File: src/rtl/imem_uart_loader_pkg.sv
// Shared constants for the UART boot loader: loader and receiver state encodings,
// default frame parameters and the word-to-byte-address helper.
package imem_uart_loader_pkg;

    localparam int          DATA_BITS     = 8;
    localparam logic [7:0]  SYNC_BYTE_DEF = 8'hA5;
    localparam int unsigned MAX_WORDS_DEF = 14;

    typedef logic [2:0] loader_state_t;
    localparam loader_state_t ST_WAIT_SYNC = 3'd0;
    localparam loader_state_t ST_GET_LEN   = 3'd1;
    localparam loader_state_t ST_GET_DATA  = 3'd2;
    localparam loader_state_t ST_WRITE     = 3'd3;
    localparam loader_state_t ST_DONE      = 3'd4;
    localparam loader_state_t ST_ERROR     = 3'd5;

    typedef logic [1:0] rx_state_t;
    localparam rx_state_t RX_IDLE  = 2'd0;
    localparam rx_state_t RX_START = 2'd1;
    localparam rx_state_t RX_DATA  = 2'd2;
    localparam rx_state_t RX_STOP  = 2'd3;

    function automatic logic [31:0] word_addr(input logic [3:0] idx);
        return {26'd0, idx, 2'b00};
    endfunction

endpackage

File: src/rtl/imem_uart_loader_if.sv
// Instruction-memory write port plus core hand-off status driven by the boot loader.
interface imem_uart_loader_if;
    logic        we;
    logic [31:0] a;
    logic [31:0] wd;
    logic        loading;
    logic        core_rst_n;
    logic        load_err;

    modport master (output we, a, wd, loading, core_rst_n, load_err);
    modport slave  (input  we, a, wd, loading, core_rst_n, load_err);
endinterface

File: src/rtl/imem_uart_loader_uart_rx.sv
// 8N1 UART receiver: synchronised RX, mid-bit sampling via a down-counter,
// one-cycle rx_valid or rx_ferr pulse at the stop-bit sample.
module uart_rx
    import imem_uart_loader_pkg::*;
#(
    parameter int CLKS_PER_BIT = 87
) (
    input  logic       clk,
    input  logic       rst_n,
    input  logic       rx,
    output logic [7:0] rx_byte,
    output logic       rx_valid,
    output logic       rx_ferr
);

    localparam logic [15:0] HALF_CNT = 16'(CLKS_PER_BIT / 2 - 1);
    localparam logic [15:0] FULL_CNT = 16'(CLKS_PER_BIT - 1);
    localparam logic [2:0]  LAST_BIT = 3'(DATA_BITS - 1);

    logic        rx_meta;
    logic        rx_s;
    logic        rx_prev;
    rx_state_t   state;
    logic [15:0] cnt;
    logic [2:0]  bit_idx;
    logic [7:0]  shreg;

    always_ff @(posedge clk or negedge rst_n) begin
        if (!rst_n) begin
            rx_meta  <= 1'b1;
            rx_s     <= 1'b1;
            rx_prev  <= 1'b1;
            state    <= RX_IDLE;
            cnt      <= '0;
            bit_idx  <= '0;
            shreg    <= '0;
            rx_byte  <= '0;
            rx_valid <= 1'b0;
            rx_ferr  <= 1'b0;
        end else begin
            rx_meta  <= rx;
            rx_s     <= rx_meta;
            rx_prev  <= rx_s;
            rx_valid <= 1'b0;
            rx_ferr  <= 1'b0;
            case (state)
                RX_IDLE: begin
                    if (rx_prev && !rx_s) begin
                        cnt   <= HALF_CNT;
                        state <= RX_START;
                    end
                end
                RX_START: begin
                    if (cnt != 16'd0) begin
                        cnt <= cnt - 16'd1;
                    end else if (rx_s) begin
                        // start bit went high again by mid-bit: a glitch, not a frame
                        state <= RX_IDLE;
                    end else begin
                        cnt     <= FULL_CNT;
                        bit_idx <= '0;
                        state   <= RX_DATA;
                    end
                end
                RX_DATA: begin
                    if (cnt != 16'd0) begin
                        cnt <= cnt - 16'd1;
                    end else begin
                        shreg <= {rx_s, shreg[7:1]};
                        cnt   <= FULL_CNT;
                        if (bit_idx == LAST_BIT) state <= RX_STOP;
                        else                     bit_idx <= bit_idx + 3'd1;
                    end
                end
                RX_STOP: begin
                    if (cnt != 16'd0) begin
                        cnt <= cnt - 16'd1;
                    end else begin
                        if (rx_s) begin
                            rx_valid <= 1'b1;
                            rx_byte  <= shreg;
                        end else begin
                            rx_ferr <= 1'b1;
                        end
                        state <= RX_IDLE;
                    end
                end
                default: state <= RX_IDLE;
            endcase
        end
    end

endmodule

File: src/rtl/imem_uart_loader.sv
// UART boot loader: parses SYNC/N/data frames, writes little-endian words into
// instruction memory and holds the core in reset until a full image is loaded.
module imem_uart_loader
    import imem_uart_loader_pkg::*;
#(
    parameter int          CLKS_PER_BIT = 87,
    parameter int unsigned MAX_WORDS    = MAX_WORDS_DEF,
    parameter logic [7:0]  SYNC_BYTE    = SYNC_BYTE_DEF
) (
    input  logic               clk,
    input  logic               rst_n,
    input  logic               rx,
    imem_uart_loader_if.master imem
);

    logic [7:0]    rx_byte;
    logic          rx_valid;
    logic          rx_ferr;
    loader_state_t state;
    logic [3:0]    n_words;
    logic [3:0]    word_idx;
    logic [1:0]    byte_idx;
    logic [23:0]   word_reg;
    logic          sync_seen;

    uart_rx #(.CLKS_PER_BIT(CLKS_PER_BIT)) u_rx (
        .clk      (clk),
        .rst_n    (rst_n),
        .rx       (rx),
        .rx_byte  (rx_byte),
        .rx_valid (rx_valid),
        .rx_ferr  (rx_ferr)
    );

    assign sync_seen = rx_valid && (rx_byte == SYNC_BYTE);

    always_ff @(posedge clk or negedge rst_n) begin
        if (!rst_n) begin
            state           <= ST_WAIT_SYNC;
            n_words         <= '0;
            word_idx        <= '0;
            byte_idx        <= '0;
            word_reg        <= '0;
            imem.we         <= 1'b0;
            imem.a          <= '0;
            imem.wd         <= '0;
            imem.loading    <= 1'b1;
            imem.core_rst_n <= 1'b0;
            imem.load_err   <= 1'b0;
        end else begin
            imem.we <= 1'b0;
            case (state)
                ST_WAIT_SYNC: begin
                    if (sync_seen) state <= ST_GET_LEN;
                end
                ST_GET_LEN: begin
                    if (rx_valid) begin
                        if (rx_byte == 8'd0 || {24'd0, rx_byte} > MAX_WORDS) begin
                            imem.load_err <= 1'b1;
                            state         <= ST_ERROR;
                        end else begin
                            n_words  <= rx_byte[3:0];
                            word_idx <= '0;
                            byte_idx <= '0;
                            state    <= ST_GET_DATA;
                        end
                    end
                end
                ST_GET_DATA: begin
                    if (rx_ferr) begin
                        imem.load_err <= 1'b1;
                        state         <= ST_ERROR;
                    end else if (rx_valid) begin
                        byte_idx <= byte_idx + 2'd1;
                        case (byte_idx)
                            2'd0: word_reg[7:0]   <= rx_byte;
                            2'd1: word_reg[15:8]  <= rx_byte;
                            2'd2: word_reg[23:16] <= rx_byte;
                            default: begin
                                // the top byte goes straight to the write port
                                imem.we <= 1'b1;
                                imem.a  <= word_addr(word_idx);
                                imem.wd <= {rx_byte, word_reg};
                                state   <= ST_WRITE;
                            end
                        endcase
                    end
                end
                ST_WRITE: begin
                    word_idx <= word_idx + 4'd1;
                    if (word_idx == n_words - 4'd1) begin
                        imem.loading    <= 1'b0;
                        imem.core_rst_n <= 1'b1;
                        state           <= ST_DONE;
                    end else begin
                        state <= ST_GET_DATA;
                    end
                end
                ST_DONE: begin
                    if (sync_seen) begin
                        imem.loading    <= 1'b1;
                        imem.core_rst_n <= 1'b0;
                        state           <= ST_GET_LEN;
                    end
                end
                ST_ERROR: begin
                    if (sync_seen) begin
                        imem.load_err <= 1'b0;
                        state         <= ST_GET_LEN;
                    end
                end
                default: state <= ST_WAIT_SYNC;
            endcase
        end
    end

endmodule

File: src/flat_wrapper.sv
// flat-port wrapper written by rule: the top's interface ports become plain ports
module imem_uart_loader_flat import imem_uart_loader_pkg::*;
#(
    parameter int          CLKS_PER_BIT = 87,
    parameter int unsigned MAX_WORDS    = MAX_WORDS_DEF,
    parameter logic [7:0]  SYNC_BYTE    = SYNC_BYTE_DEF
)
  (clk, rst_n, rx, imem_we, imem_a, imem_wd, imem_loading, imem_core_rst_n, imem_load_err);
  imem_uart_loader_if imem_i ();
  input  logic clk;
  input  logic rst_n;
  input  logic rx;
  output wire logic [$bits(imem_i.we)-1:0] imem_we;
  output wire logic [$bits(imem_i.a)-1:0] imem_a;
  output wire logic [$bits(imem_i.wd)-1:0] imem_wd;
  output wire logic [$bits(imem_i.loading)-1:0] imem_loading;
  output wire logic [$bits(imem_i.core_rst_n)-1:0] imem_core_rst_n;
  output wire logic [$bits(imem_i.load_err)-1:0] imem_load_err;
  assign imem_we = imem_i.we;
  assign imem_a = imem_i.a;
  assign imem_wd = imem_i.wd;
  assign imem_loading = imem_i.loading;
  assign imem_core_rst_n = imem_i.core_rst_n;
  assign imem_load_err = imem_i.load_err;
  imem_uart_loader #(.CLKS_PER_BIT(CLKS_PER_BIT), .MAX_WORDS(MAX_WORDS), .SYNC_BYTE(SYNC_BYTE)) u_core (.clk(clk), .rst_n(rst_n), .rx(rx), .imem(imem_i));
endmodule
File: config.mk
export PLATFORM = ihp-sg13g2
export DESIGN_NAME = imem_uart_loader_flat
export DESIGN_NICKNAME = d
export VERILOG_FILES = /design/src/rtl/imem_uart_loader_pkg.sv /design/src/rtl/imem_uart_loader_if.sv /design/src/rtl/imem_uart_loader_uart_rx.sv /design/src/rtl/imem_uart_loader.sv /design/src/flat_wrapper.sv
export SDC_FILE = /design/constraint.sdc
export NUM_CORES = 1
export LEC_CHECK = 0
export ABC_AREA = 1
export BUFFER_PORTS_ARGS = -buffer_cell sg13g2_buf_2
export CORE_UTILIZATION = 26
export DETAILED_ROUTE_END_ITERATION = 8
export GPL_TIMING_DRIVEN = 0
export PLACE_DENSITY = 0.49
export SLEW_MARGIN = 10
export SYNTH_ARGS = -nofsm -noshare
export SYNTH_HDL_FRONTEND = slang
export SYNTH_HIERARCHICAL = 1
export SYNTH_SLANG_ARGS = --single-unit
File: constraint.sdc
create_clock -name clk -period 1.8 [get_ports clk]
set_input_delay 0.36 -clock clk [delete_from_list [all_inputs] [get_ports clk]]
set_output_delay 0.36 -clock clk [all_outputs]
set_load 0.02 [all_outputs]
Yosys cells after proc, flatten, opt, wreduce, memory -nomap -nowiden

Cells that the tools add are included.
Widths: inputs -> output; s select.

Add/subtract/negate cells: 5
Magnitude comparators: 1
Equality and inequality tests: 34
Multiplexer cells: 54
Bitwise gates (word level): 4
Reductions and logical operators: 31

Operator list:

| kind                  | number |
|---|---|
| $mux 16               | 5 |
| $pmux 16 s4           | 1 |
| $mux 3                | 11 |
| $ne 2x2->1 const B    | 13 |
| $mux 2                | 10 |
| $reduce_and 4->1      | 5 |
| $reduce_and 5->1      | 4 |
| $mux 1                | 17 |
| $reduce_bool 16->1    | 1 |
| $sub 16x1->16 const B | 1 |
| $reduce_and 3->1      | 5 |
| $pmux 3 s4            | 1 |
| $ne 2x1->1 const B    | 5 |
| $eq 3x3->1 const B    | 3 |
| $ne 3x3->1 const B    | 3 |
| $eq 8x8->1 const B    | 1 |
| $gt 8x4->1 const B    | 1 |
| $logic_not 8->1       | 1 |
| $mux 4                | 2 |
| $pmux 2 s4            | 1 |
| $pmux 4 s2            | 1 |
| $reduce_bool 2->1     | 4 |
| $eq 2x2->1 const B    | 3 |
| $eq 3x2->1 const B    | 2 |
| other kinds (20)      | 28 |

Flip-flop bits (word level): 119
Output and inout port bits: 68

Longest topological paths before layout

Gate-level depths: netlist of run 1.

Depth after elaboration: 6
Mapped depth: 12
Gate-level depth less buffers: 10

Modules after synthesis

The synthesis of run 1 kept the hierarchy.

By module, submodules not included:

| module           | times used | cells each | area each (um2) | sequential area each (um2) |
|---|---|---|---|---|
| imem_uart_loader | 1          | 362        | 6,341.3         | 3,772.1 |
| uart_rx          | 1          | 219        | 3,559.8         | 2,057.5 |

Worst setup path after synthesis of run 1

OpenSTA, ideal clock, no wires.

Kind: register -> register
Start point: reg u_core.u_rx.cnt[0]
End point: reg u_core.u_rx.rx_byte[0]
Library setup time: 0.127 ns
Data arrival time: 1.756 ns
Required time: 1.673 ns
Path slack: -0.083 ns
Stages on the path, launching flop included: 11
Path buffers: 1
Cells stage by stage: dfrbpq_1 > nor2_2 > nand4_1 > nor3_2 > nand4_1 > nor3_2 > nand4_1 > nor2_1 > nand2_2 > buf_4 > o21ai_1

Cells in the longest elaborated chain, start to end: 3

Ends and longest elaborated chain:

| item                       | line                           | source |
|---|---|---|
| start, declared            | imem_uart_loader_uart_rx.sv:24 | `logic [15:0] cnt;` |
| start signal, assigned     | imem_uart_loader_uart_rx.sv:55 | `cnt <= cnt - 16'd1;` |
| start signal, assigned     | imem_uart_loader_uart_rx.sv:67 | `cnt <= cnt - 16'd1;` |
| start signal, assigned     | imem_uart_loader_uart_rx.sv:77 | `cnt <= cnt - 16'd1;` |
| $reduce_bool 16->1         | imem_uart_loader_uart_rx.sv:76 | `if (cnt != 16'd0) begin` |
| $not 1->1 (no line)        | --                             |  |
| $reduce_and 3->1 (no line) | --                             |  |
| end signal, assigned       | imem_uart_loader_uart_rx.sv:81 | `rx_byte <= shreg;` |
| end, declared              | imem_uart_loader_uart_rx.sv:11 | `output logic [7:0] rx_byte,` |

No other way between the ends.
A chain may end at the register's enable or synchronous reset.

Final worst setup path of run 1

Start point: reg u_core.u_rx.cnt[0]
End point: reg u_core.u_rx.cnt[13]

Cells in the longest elaborated chain, start to end: 3
Elaborated cells on any way between the ends: 9
Those cells by class: add/sub: 1; eq/ne: 2; mux: 4; reduce/logical: 2

Ends and longest elaborated chain:

| item                                                       | line |
|---|---|
| $sub 16x1->16 / $reduce_bool 16->1 (equally long branches) | -- |
| $mux 16, or another cell as far along                      | imem_uart_loader_uart_rx.sv:76 |
| $pmux 16 s4 / $reduce_and 3->1 (equally long branches)     | -- |

Several ways; a longest one is shown, not always the timed one. The select of a mux whose other input is x is not followed.

==> results of run 1 <==
[synth_stat cells, drive strengths merged]
cell    instances  share of area
dfrbpq        119           0.59
mux2           25          0.046
xor2            5         0.0073
xnor2          10          0.015
nand3          27          0.025
nor2b           6         0.0055
nor4            1         0.0011
a21o            1         0.0013
o21ai          71          0.065
buf            42          0.042
a22oi           2         0.0022
tielo           1        0.00073
inv            52          0.029
nand4           5         0.0055
nand2         146           0.11
nor3            6         0.0070
nand2b          4         0.0048
a21oi          12          0.011
nor2           46          0.035
[power by group through the flow]
stage | Sequential (mW) | Clock, mW | Combinational (mW)
after floorplan | 3.96 | 0 | 0.523
after global placement | 3.99 | 0 | 0.671
after detailed placement | 3.98 | 0 | 0.706
after CTS | 3.95 | 3.74 | 0.847
after global routing | 3.96 | 3.88 | 1.04
final | 3.95 | 3.69 | 0.923
[kinds of logic after synthesis]
logic type,Yosys count,share of synthesized area
simple gates,241,0.193
flops,119,0.589
other cells,1,0.000733
compound gates,86,0.0795
mux,25,0.0458
buf+inv,94,0.0702
xor+xnor,15,0.0220
[area by class of cell]
class	count	area [µm²]	share of cell area
tie	28	203	0.0159
inverter	52	285	0.0222
clock buffer	50	1510	0.118
timing repair buffer	116	1090	0.0847
buffer	41	423	0.0330
sequential	119	5840	0.455
clock inverter	9	49.0	0.00382
multi-input combinational	367	3430	0.267
[critical path: stages, from the launching register on]
cell and delay (ps):
dfrbpq_2 180, nor2_2 70, nand4_1 170, nor3_2 140, nand4_1 120, buf_2 110
nor3_2 90, nand4_1 150, buf_2 140, buf_1 90, o21ai_1 100, buf_4 140
nand2_1 50, o21ai_1 40
[through the flow]
step | TNS (ps) | utilization | std cells | instance area (µm²)
after floorplan | -1460 | - | 608 | 10100
after detailed placement | -21310 | 0.286 | 684 | 10700
final | 0 | 0.341 | 782 | 12800
after global routing | -2950 | 0.341 | 782 | 12800
after CTS | 0 | 0.336 | 773 | 12600
after global placement | -57960 | 0.280 | 650 | 10500
[worst max path at each step]
| stage | start | end | slack (ps) | cells past startpoint |
|---|---|---|---|---|
| 2_1_floorplan | u_core/u_rx/cnt[0] | u_core/u_rx/rx_byte[0] | -70 | 10 |
| 3_3_place_gp | u_core/u_rx/cnt[1] | u_core/u_rx/rx_byte[2] | -430 | 10 |
| 3_5_place_dp | u_core/u_rx/cnt[1] | u_core/u_rx/cnt[11] | -780 | 13 |
| 4_1_cts | u_core/u_rx/cnt[1] | u_core/u_rx/shreg[5] | 0.02 | 12 |
| 5_1_grt | u_core/u_rx/cnt[0] | u_core/u_rx/shreg[5] | -140 | 12 |
| 6_report | u_core/u_rx/cnt[0] | u_core/u_rx/cnt[13] | 60 | 13 |
[timing repair]
| action | CTS | global route |
|---|---|---|
| hold endpoints to repair | 0 | 0 |
| gates resized for setup | 20 | 23 |
| pin swaps | 12 | 16 |
| setup buffers | 34 | 16 |
| setup endpoints to repair | 39 | 38 |
| cloned | 0 | 0 |
[metal layers]
| layer | global-route usage | up-vias | wire (µm) |
|---|---|---|---|
| Metal1 | - | 2324 | - |
| Metal2 | 0.114 | 1922 | 10200 |
| Metal3 | 0.0815 | 20 | 8610 |
| Metal4 | 0 | 0 | 66 |
| Metal5 | 0 | - | 0 |
==> impl_results.md, run 1 <==
* Net Sw Frac at 0.192
* Clock share of power at 0.431
* Final count of pins violating max slew at 0
* Total number of vias at 4,266
* Overall fraction of global-route tracks in use at 0.0480
* Tcrit/Tclk final at 0.966
* Hold depth at 2
* Critical path type: register to register
* Leakage power at between 1500 and 2000 nW
* Synth Cell Area at between 9000 and 10,000 µm²
* Hpwl dp at between 10,000 and 15,000 µm
* Vias in the first global route at 4,572
* Seq pwr share at 0.461
* Diodes inserted at 0
* Synth unique cells at 26
* Syn avg cell area at 17.0 µm²
* Max FFs per register at 32
* Minimum clock period at 1740 ps
* IO Port Bufs at 42
* Hold Crit Start: rx
* Clk slew on worst S/H paths at approximately 20 ps
* Share of layout cells above drive strength 1 at 0.189
* Root buf cell: buf_8
* # fillers at about 2,400
* PD cells at 668 nW/µm²
* Max Clk Rate at roughly 580 MHz
* Final Hold Slack at ~110 ps
* Synth Warn # at 5
* Initial antenna violation count at 0
* Initial Util at 0.264
* Worst VDD drop at approximately 11 mV
* Worst skew pair latency at roughly 370 ps
* Failing checks: fanout limit
* Final worst slack at 61.7 ps
* Routed length per instance at roughly 24 µm
* R2R Path End: u_core/u_rx/cnt[13]
* Dpl ws at -783 ps
* CTS tree: done
* Most frequent cells in the layout: nand2_1, dfrbpq_1, buf_1, o21ai_1, inv_1
* Overall power at 8.56 mW
* Sequential fraction of the synthesis area at 0.589
* Rows at between 50 and 60
* Drt pass-1 iters at 4
* CTS Buffer Depth at 3
* WP data required at just over 2000 ps
* Vias per inst at roughly 5.5
* Placeable Area at between 30,000 and 40,000 µm²
* FF-to-FF setup slack at about 62 ps
* Worst setup SP type: register
* Number of synthesized register bits at between 100 and 150
* Largest net degree at the start of global routing at 17
* Combinational Power Share at 0.108
* Max FO, Critical Path at 8
* # IOs at 71
* Grt ovf at 0
* Clock Sinks at ~120
* Routed Antenna Nets at 0
* Die area at approximately 53,000 µm²
* Hold_buf cts at 0
* Fin nets at approximately 780
* RSZ-0062 raised after global routing: yes
* Final Setup Violations at 0
* Final Hold Vio Count at 0
* First-pass GRT wire length at about 29,000 µm
* Clock skew at ~14 ps
* Internal power at between 6 and 7 mW
* # DRC at 0
* Die Width at 230 µm
* Worst Hold Path EP: u_core/u_rx/rx_meta
* Max-cap violation count at 0
* DRT iter0 DRCs at ~140
* Total routed wirelength at between 15,000 and 20,000 µm
* Max_slew headroom at 0.880
* Net Switching at around 1.6 mW
* Most common cell after layout, fill and taps aside: nand2_1
* Max-fanout violation count at 1
* Die Y at between 200 and 250 µm
* Hold Path Class: input port to register
* Gp weighted congestion at around 0.45
* Status: finished with violations
* R2r worst-path depth at 13
* Layout area overhead at 29.4%
* Setup crit end kind: register
* Cells after Synth at between 500 and 600
* Actual slew at the worst max-slew pin at 300 ps
* Crit path DAT at 1970 ps
* Cts bufs inserted at 49
* Tap cell count at 0
* H-tree depth at 5
* RR Startpoint: u_core/u_rx/cnt[0]
No activity file was read; power rests on OpenSTA's default activity.
==> run 2, diff against run 1 <==
CORE_ASPECT_RATIO = 0.6   (was unset)
==> impl_results.md, run 2 (synthesized netlist as in run 1, its figures left out) <==
* IO Port Bufs at 42 (unchanged)
* Most frequent cells in the layout: nand2_1, dfrbpq_1, buf_1, o21ai_1, inv_1
* DRT iter0 DRCs at 96 (-30%)
* Clock Sinks at 119 (unchanged)
* Seq pwr share at 0.462 (about the same)
* Worst VDD drop at 7.78 mV (-26%)
* Routed Antenna Nets at 0 (unchanged)
* Tap cell count at 0 (unchanged)
* Most common cell after layout, fill and taps aside: nand2_1
* Drt pass-1 iters at 4 (unchanged)
* Root buf cell: buf_8
* CP Cell Sequence: nor2_2, nand4_1, nor3_2, nand4_1, buf_2, nor3_2, nand4_1, buf_2, buf_1, o21ai_1, buf_4, nand2_2, o21ai_1
* Overall fraction of global-route tracks in use at 0.0507 (+0.00266)
* Total number of vias at 4,232 (-0.80%)
* Placeable Area at 37,100 µm² (-1.3%)
* Diodes inserted at 0 (unchanged)
* Rows at 39 (-24%)
* WP data required at 2030 ps (about the same)
* Max-cap violation count at 0 (unchanged)
* Overall power at 8.56 mW (about the same)
* Critical path type: register to register
* Leakage power at 1590 nW (-1.9%)
* Net Switching at 1.68 mW (+2.2%)
* Hold_buf cts at 0 (unchanged)
* Inst Count DP at 683 (-0.15%)
* Hpwl dp at 14,300 µm (+7.9%)
* Net Sw Frac at 0.197 (+0.00420)
* Failing checks: fanout limit
* Internal power at 6.88 mW (-0.49%)
* Max FFs per register at 32 (unchanged)
* Share of layout cells above drive strength 1 at 0.196 (+0.00659)
* WP buf/inv at 4 (unchanged)
* Status: finished with violations
* Dpl ws at -887 ps (-104 ps)
* Cts bufs inserted at 49 (unchanged)
* Post-route insts no fill at 771 (-1.4%)
* Clock share of power at 0.434 (+0.003)
* Layout area overhead at 28.7%
* Combinational Power Share at 0.104 (-0.004)
* Worst path max stage delay at 180 ps (about the same)
* Max_slew headroom at 0.850 (-0.0300)
* RSZ-0062 raised after global routing: yes
* # IOs at 71 (unchanged)
* PD cells at 672 nW/µm² (+0.63%)
* Crit path DAT at 1940 ps (-30 ps)
* # DRC at 0 (unchanged)
* Max-fanout violation count at 1 (unchanged)
* Clock skew at 7.09 ps (-6.62 ps)
* Initial antenna violation count at 0 (unchanged)
* Vias in the first global route at 4,698 (+2.8%)
* Tcrit/Tclk final at 0.953 (-0.0124)
* Slowest cell on crit path: dfrbpq_2
* Final worst slack at 84.1 ps (+22.4 ps)
* Delay-heaviest family, CP: simple AND/OR/NAND/NOR gates
* Most common cell on crit path: nand4_1
* Largest net degree at the start of global routing at 17 (unchanged)
* Final Setup Violations at 0 (unchanged)
* Initial Util at 0.267 (+0.00348)
* Hold Path Class: input port to register
* Final count of pins violating max slew at 0 (unchanged)
* Actual slew at the worst max-slew pin at 375 ps (+75.2 ps)
* Gp weighted congestion at 0.481 (+6.2%)
* Worst skew pair latency at 360 ps (about the same)
* Max Clk Rate at 583 MHz (+1.3%)
* Grt ovf at 0 (unchanged)
* Die Width at 287 µm (+25%)
* Total routed wirelength at 20,000 µm (+5.6%)
* Vias per inst at 5.49 (+0.62%)
* Minimum clock period at 1720 ps (-22.4 ps)
* Fin nets at 766 (-1.4%)
* First-pass GRT wire length at 31,100 µm (+7.0%)
* Setup crit end kind: register
* Worst setup SP type: register
* CTS tree: done
* Clk slew on worst S/H paths at 30 ps (about the same)
* Routed length per instance at 25.9 µm (+7.1%)
* H-tree depth at 5 (unchanged)
* Die area at 53,400 µm² (+0.85%)
* Die Y at 186 µm (-19%)
* Max FO, Critical Path at 8 (unchanged)
* Final Hold Vio Count at 0 (unchanged)
* CTS Buffer Depth at 3 (unchanged)
-- run 2: path summary, 6_finish.rpt --
path / from / end / slack (ps) / depth (start not counted)
max: u_core/u_rx/cnt[1] / u_core/u_rx/cnt[13] / 80 / 13
min: rx / u_core/u_rx/rx_meta / 100 / 2
max reg2reg: u_core/u_rx/cnt[1] / u_core/u_rx/cnt[13] / 80 / 13
min reg2reg: u_core/u_rx/rx_meta / u_core/u_rx/rx_s / 190 / 0
max in group asynchronous: rst_n / u_core/imem.we / 450 / 6
min in group asynchronous: rst_n / u_core/imem.wd[25] / 560 / 3
-- run 2: power groups by stage --
stage,registers [mW],logic [mW],clock network [mW]
floorplan,3.96,0.523,0
global placement,3.99,0.674,0
detailed placement,3.98,0.705,0
CTS,3.95,0.852,3.75
global route,3.97,0.989,3.90
finish,3.96,0.889,3.72
-- run 2: layout make-up --
cell class | count | area, µm²
Inverter | 52 | 285
Clock buffer | 50 | 1510
Clock inverter | 9 | 49.0
Tie cell | 28 | 203
Buffer | 41 | 423
Multi-Input combinational cell | 367 | 3440
Timing Repair Buffer | 105 | 998
Fill cell | 2409 | 24300
Sequential cell | 119 | 5830
-- run 2: repair_timing --
action | 4_1_cts | 5_1_grt
setup buffers | 35 | 6
setup endpoints to repair | 39 | 38
gates resized for setup | 22 | 20
pin swaps | 12 | 16
-- run 2: routing by layer --
layer | vias to the layer above | share of wire | wire length [µm] | GRT usage
Metal5 | - | 0 | 0 | 0
Metal4 | 0 | 0.0031 | 61 | 0
Metal3 | 23 | 0.54 | 10800 | 0.101
Metal2 | 1917 | 0.46 | 9100 | 0.101
Metal1 | 2292 | - | - | -
-- run 2: stage by stage --
step	setup TNS, ps	hold WS, ps	cell area, µm²	utilization
floorplan	-1460	184	10100	-
global placement	-55340	186	10500	0.283
detailed placement	-24270	184	10700	0.290
CTS	-13.3	73.3	12700	0.341
global route	-639	69.0	12700	0.344
finish	0	102	12700	0.344
==> run 3, diff against run 2 <==
ABC_AREA = unset   (was 1)
==> impl_results.md, run 3 <==
* Failing checks: fanout limit
* Max-cap violation count at 0 (unchanged)
* Total number of vias at 3,898 (-7.9%)
* Routed length per instance at 31.4 µm (+21%)
* Total routed wirelength at 20,100 µm (+0.81%)
* Vias in the first global route at 4,334 (-7.7%)
* Clock Sinks at 119 (unchanged)
* Synth Cell Area at 9920 µm² (+0.16%)
* Final Setup Violations at 0 (unchanged)
* CP Cell Sequence: buf_4, buf_1, nor3_2, nand2b_1, nor2_1, buf_4, buf_2, buf_8, buf_2, mux2_1
* Crit path DAT at 1940 ps (about the same)
* # fillers at 2,347 (-2.6%)
* Sequential Area at 5830 µm² (about the same)
* Max Clk Rate at 591 MHz (+1.3%)
* Critical path type: register to register
* Actual slew at the worst max-slew pin at 393 ps (+18.5 ps)
* Hold Path Class: input port to register
* Die Y at 186 µm (about the same)
* Gp weighted congestion at 0.473 (-1.7%)
* Most frequent cells in the layout: dfrbpq_1, mux2_1, buf_1, buf_2, o21ai_1
* RSZ-0062 raised after global routing: no
* Final count of pins violating max slew at 0 (unchanged)
* Clock skew at 6.65 ps (-0.443 ps)
* Share of layout cells above drive strength 1 at 0.188 (-0.00835)
* Largest net degree at the start of global routing at 17 (unchanged)
* H-tree depth at 5 (unchanged)
* Minimum clock period at 1690 ps (-22.7 ps)
* Rows at 39 (unchanged)
* Placeable Area at 37,100 µm² (unchanged)
* Seq pwr share at 0.489 (+0.027)
* Synth Warn # at 5 (unchanged)
* Main synth FF type: dfrbpq_1
* Worst VDD drop at 10.3 mV (+33%)
* Worst setup SP type: register
* Vias per inst at 6.09 (+11%)
* Area occupied by multi-input gates at 3580 µm² (+4.0%)
* Grt ovf at 0 (unchanged)
* Drt pass-1 iters at 4 (unchanged)
* Most common cell after layout, fill and taps aside: dfrbpq_1
* Post-synth top cells: dfrbpq_1, mux2_1, o21ai_1
* Cts bufs inserted at 49 (unchanged)
* CTS tree: done
* WP data required at 2040 ps (about the same)
* DRT iter0 DRCs at 204 (+110%)
* First-pass GRT wire length at 30,700 µm (-1.3%)
* Initial Util at 0.267 (+0.000440)
* Initial antenna violation count at 0 (unchanged)
* Routed Antenna Nets at 0 (unchanged)
* Max_slew headroom at 0.843 (-0.00736)
* Synth unique cells at 35 (+35%)
* Yosys top cell area share at 0.588 (-0.000963)
* Area after DPL at 10,800 µm² (+0.41%)
* CTS Buffer Depth at 3 (unchanged)
* Leakage power at 1630 nW (+2.3%)
* Setup crit end kind: register
* Slowest cell on crit path: mux2_1
* Max FO, Critical Path at 8 (unchanged)
* Syn avg cell area at 21.0 µm² (+23%)
* Root buf cell: buf_8
* Overall fraction of global-route tracks in use at 0.0510 (+0.000316)
* Overall power at 7.92 mW (-7.5%)
* Number of synthesized register bits at 119 (unchanged)
* IO Port Bufs at 42 (unchanged)
* Clk slew on worst S/H paths at 20 ps (about the same)
* Top cells by area, synth: dfrbpq_1, mux2_1, o21ai_1, buf_1, nor2_1
* Top-count cell post-synth: dfrbpq_1
* Sequential fraction of the synthesis area at 0.588 (-0.000963)
* Clock share of power at 0.465 (+0.031)
* # IOs at 71 (unchanged)
* Die Width at 287 µm (about the same)
* Net Sw Frac at 0.171 (-0.0259)
* Biggest area consumer among synthesized cells: dfrbpq_1
* Tap cell count at 0 (unchanged)
* Tcrit/Tclk final at 0.941 (-0.0126)
* Internal power at 6.57 mW (-4.5%)
* PD cells at 641 nW/µm² (-4.6%)
* Layout area overhead at 24.6%
* Fin nets at 636 (-17%)
* Die area at 53,500 µm² (+0.14%)
* Hpwl dp at 14,800 µm (+4.0%)
* Diodes inserted at 0 (unchanged)
* Worst skew pair latency at 370 ps (about the same)
* # DRC at 0 (unchanged)
* Net Switching at 1.35 mW (-20%)
* Worst path max stage delay at 200 ps (+20 ps)
* Design Area, Final at 12,400 µm² (-3.0%)
* Cells after Synth at 473 (-19%)
* Status: finished with violations
* Combinational Power Share at 0.046 (-0.058)
* Max-fanout violation count at 1 (unchanged)
* Max FFs per register at 32 (unchanged)
* Final Hold Vio Count at 0 (unchanged)
* Post-CTS setup buffer count at 0 (-100%)
[run 3: cell types whose count changed in the layout (fill, tap and decap cells not counted), moves of 8 or more]
cell,previous run,this run
nand2_2,18,1
nand2_1,128,19
o21ai_1,71,39
buf_1,80,68
a21o_1,1,12
nor3_1,4,12
inv_1,60,25
mux2_1,25,77
nand3_1,27,7
nor2_1,39,25
[run 3: kinds of logic after synthesis]
kind of cell / after synthesis / synth area share
DFF: 119 / 0.588
xor gates and xnor gates: 8 / 0.0117
other: 1 / 0.000732
buffers and inverters: 61 / 0.0516
AOI/OAI and AO/OA: 75 / 0.0755
muxes: 81 / 0.149
and+or+nand+nor: 128 / 0.124
[run 3: power by group through the flow]
stage / clock network (mW) / logic [mW] / registers (mW)
floorplan: 0 / 0.257 / 3.87
global placement: 0 / 0.327 / 3.91
detailed placement: 0 / 0.352 / 3.91
CTS: 3.73 / 0.355 / 3.88
global route: 3.87 / 0.401 / 3.90
finish: 3.68 / 0.363 / 3.88
[run 3: final timing paths]
| kind | startpoint | endpoint | cells past startpoint | slack (ps) |
|---|---|---|---|---|
| max reg2reg | u_core/state[2] | u_core/imem.wd[21] | 10 | 110 |
| min in group asynchronous | rst_n | u_core/word_reg[20] | 3 | 600 |
| max in group asynchronous | rst_n | u_core/imem.wd[12] | 5 | 600 |
| max | u_core/state[2] | u_core/imem.wd[21] | 10 | 110 |
| min reg2reg | u_core/u_rx/rx_meta | u_core/u_rx/rx_s | 0 | 190 |
| min | rx | u_core/u_rx/rx_meta | 2 | 100 |
[run 3: area by class of cell]
| cell class | instances | share of cell area |
|---|---|---|
| multi-input combinational | 292 | 0.289 |
| buffer | 45 | 0.0344 |
| timing repair buffer | 82 | 0.0551 |
| sequential | 119 | 0.472 |
| inverter | 16 | 0.00705 |
| tie | 28 | 0.0164 |
| clock inverter | 9 | 0.00397 |
| clock buffer | 49 | 0.122 |
[run 3: critical path: cells and delay by family, from the launching register on]
kind / cells / cell delay, ps
AND/OR/NAND/NOR: 3 / 380
multiplexers: 1 / 200
flip-flops: 1 / 170
buffers and inverters: 6 / 840
[run 3: routing by layer]
layer   track usage  up-vias  routed length, µm
Metal3       0.0946       59              10100
Metal4     0.000491        8                252
Metal1            -     2046                  -
Metal2        0.109     1785               9690
Metal5      0.00104        -                112
[run 3: through the flow]
step / cells / utilization / worst slack [ps] / setup TNS (ps) / hold slack, ps
6_report: 640 / 0.333 / 107 / 0 / 104
5_1_grt: 640 / 0.333 / 13.3 / 0 / 79.1
4_1_cts: 640 / 0.333 / 58.2 / 0 / 83.8
3_5_place_dp: 582 / 0.291 / -194 / -4200 / 189
3_3_place_gp: 542 / 0.283 / -347 / -32510 / 192
2_1_floorplan: 500 / - / 487 / 0 / 184
[run 3: timing repair]
action | in CTS | in global routing
resized for setup | 4 | 2
gates cloned | 0 | 0
endpoints found under the setup margin | 24 | 26
hold buffers | 0 | 0
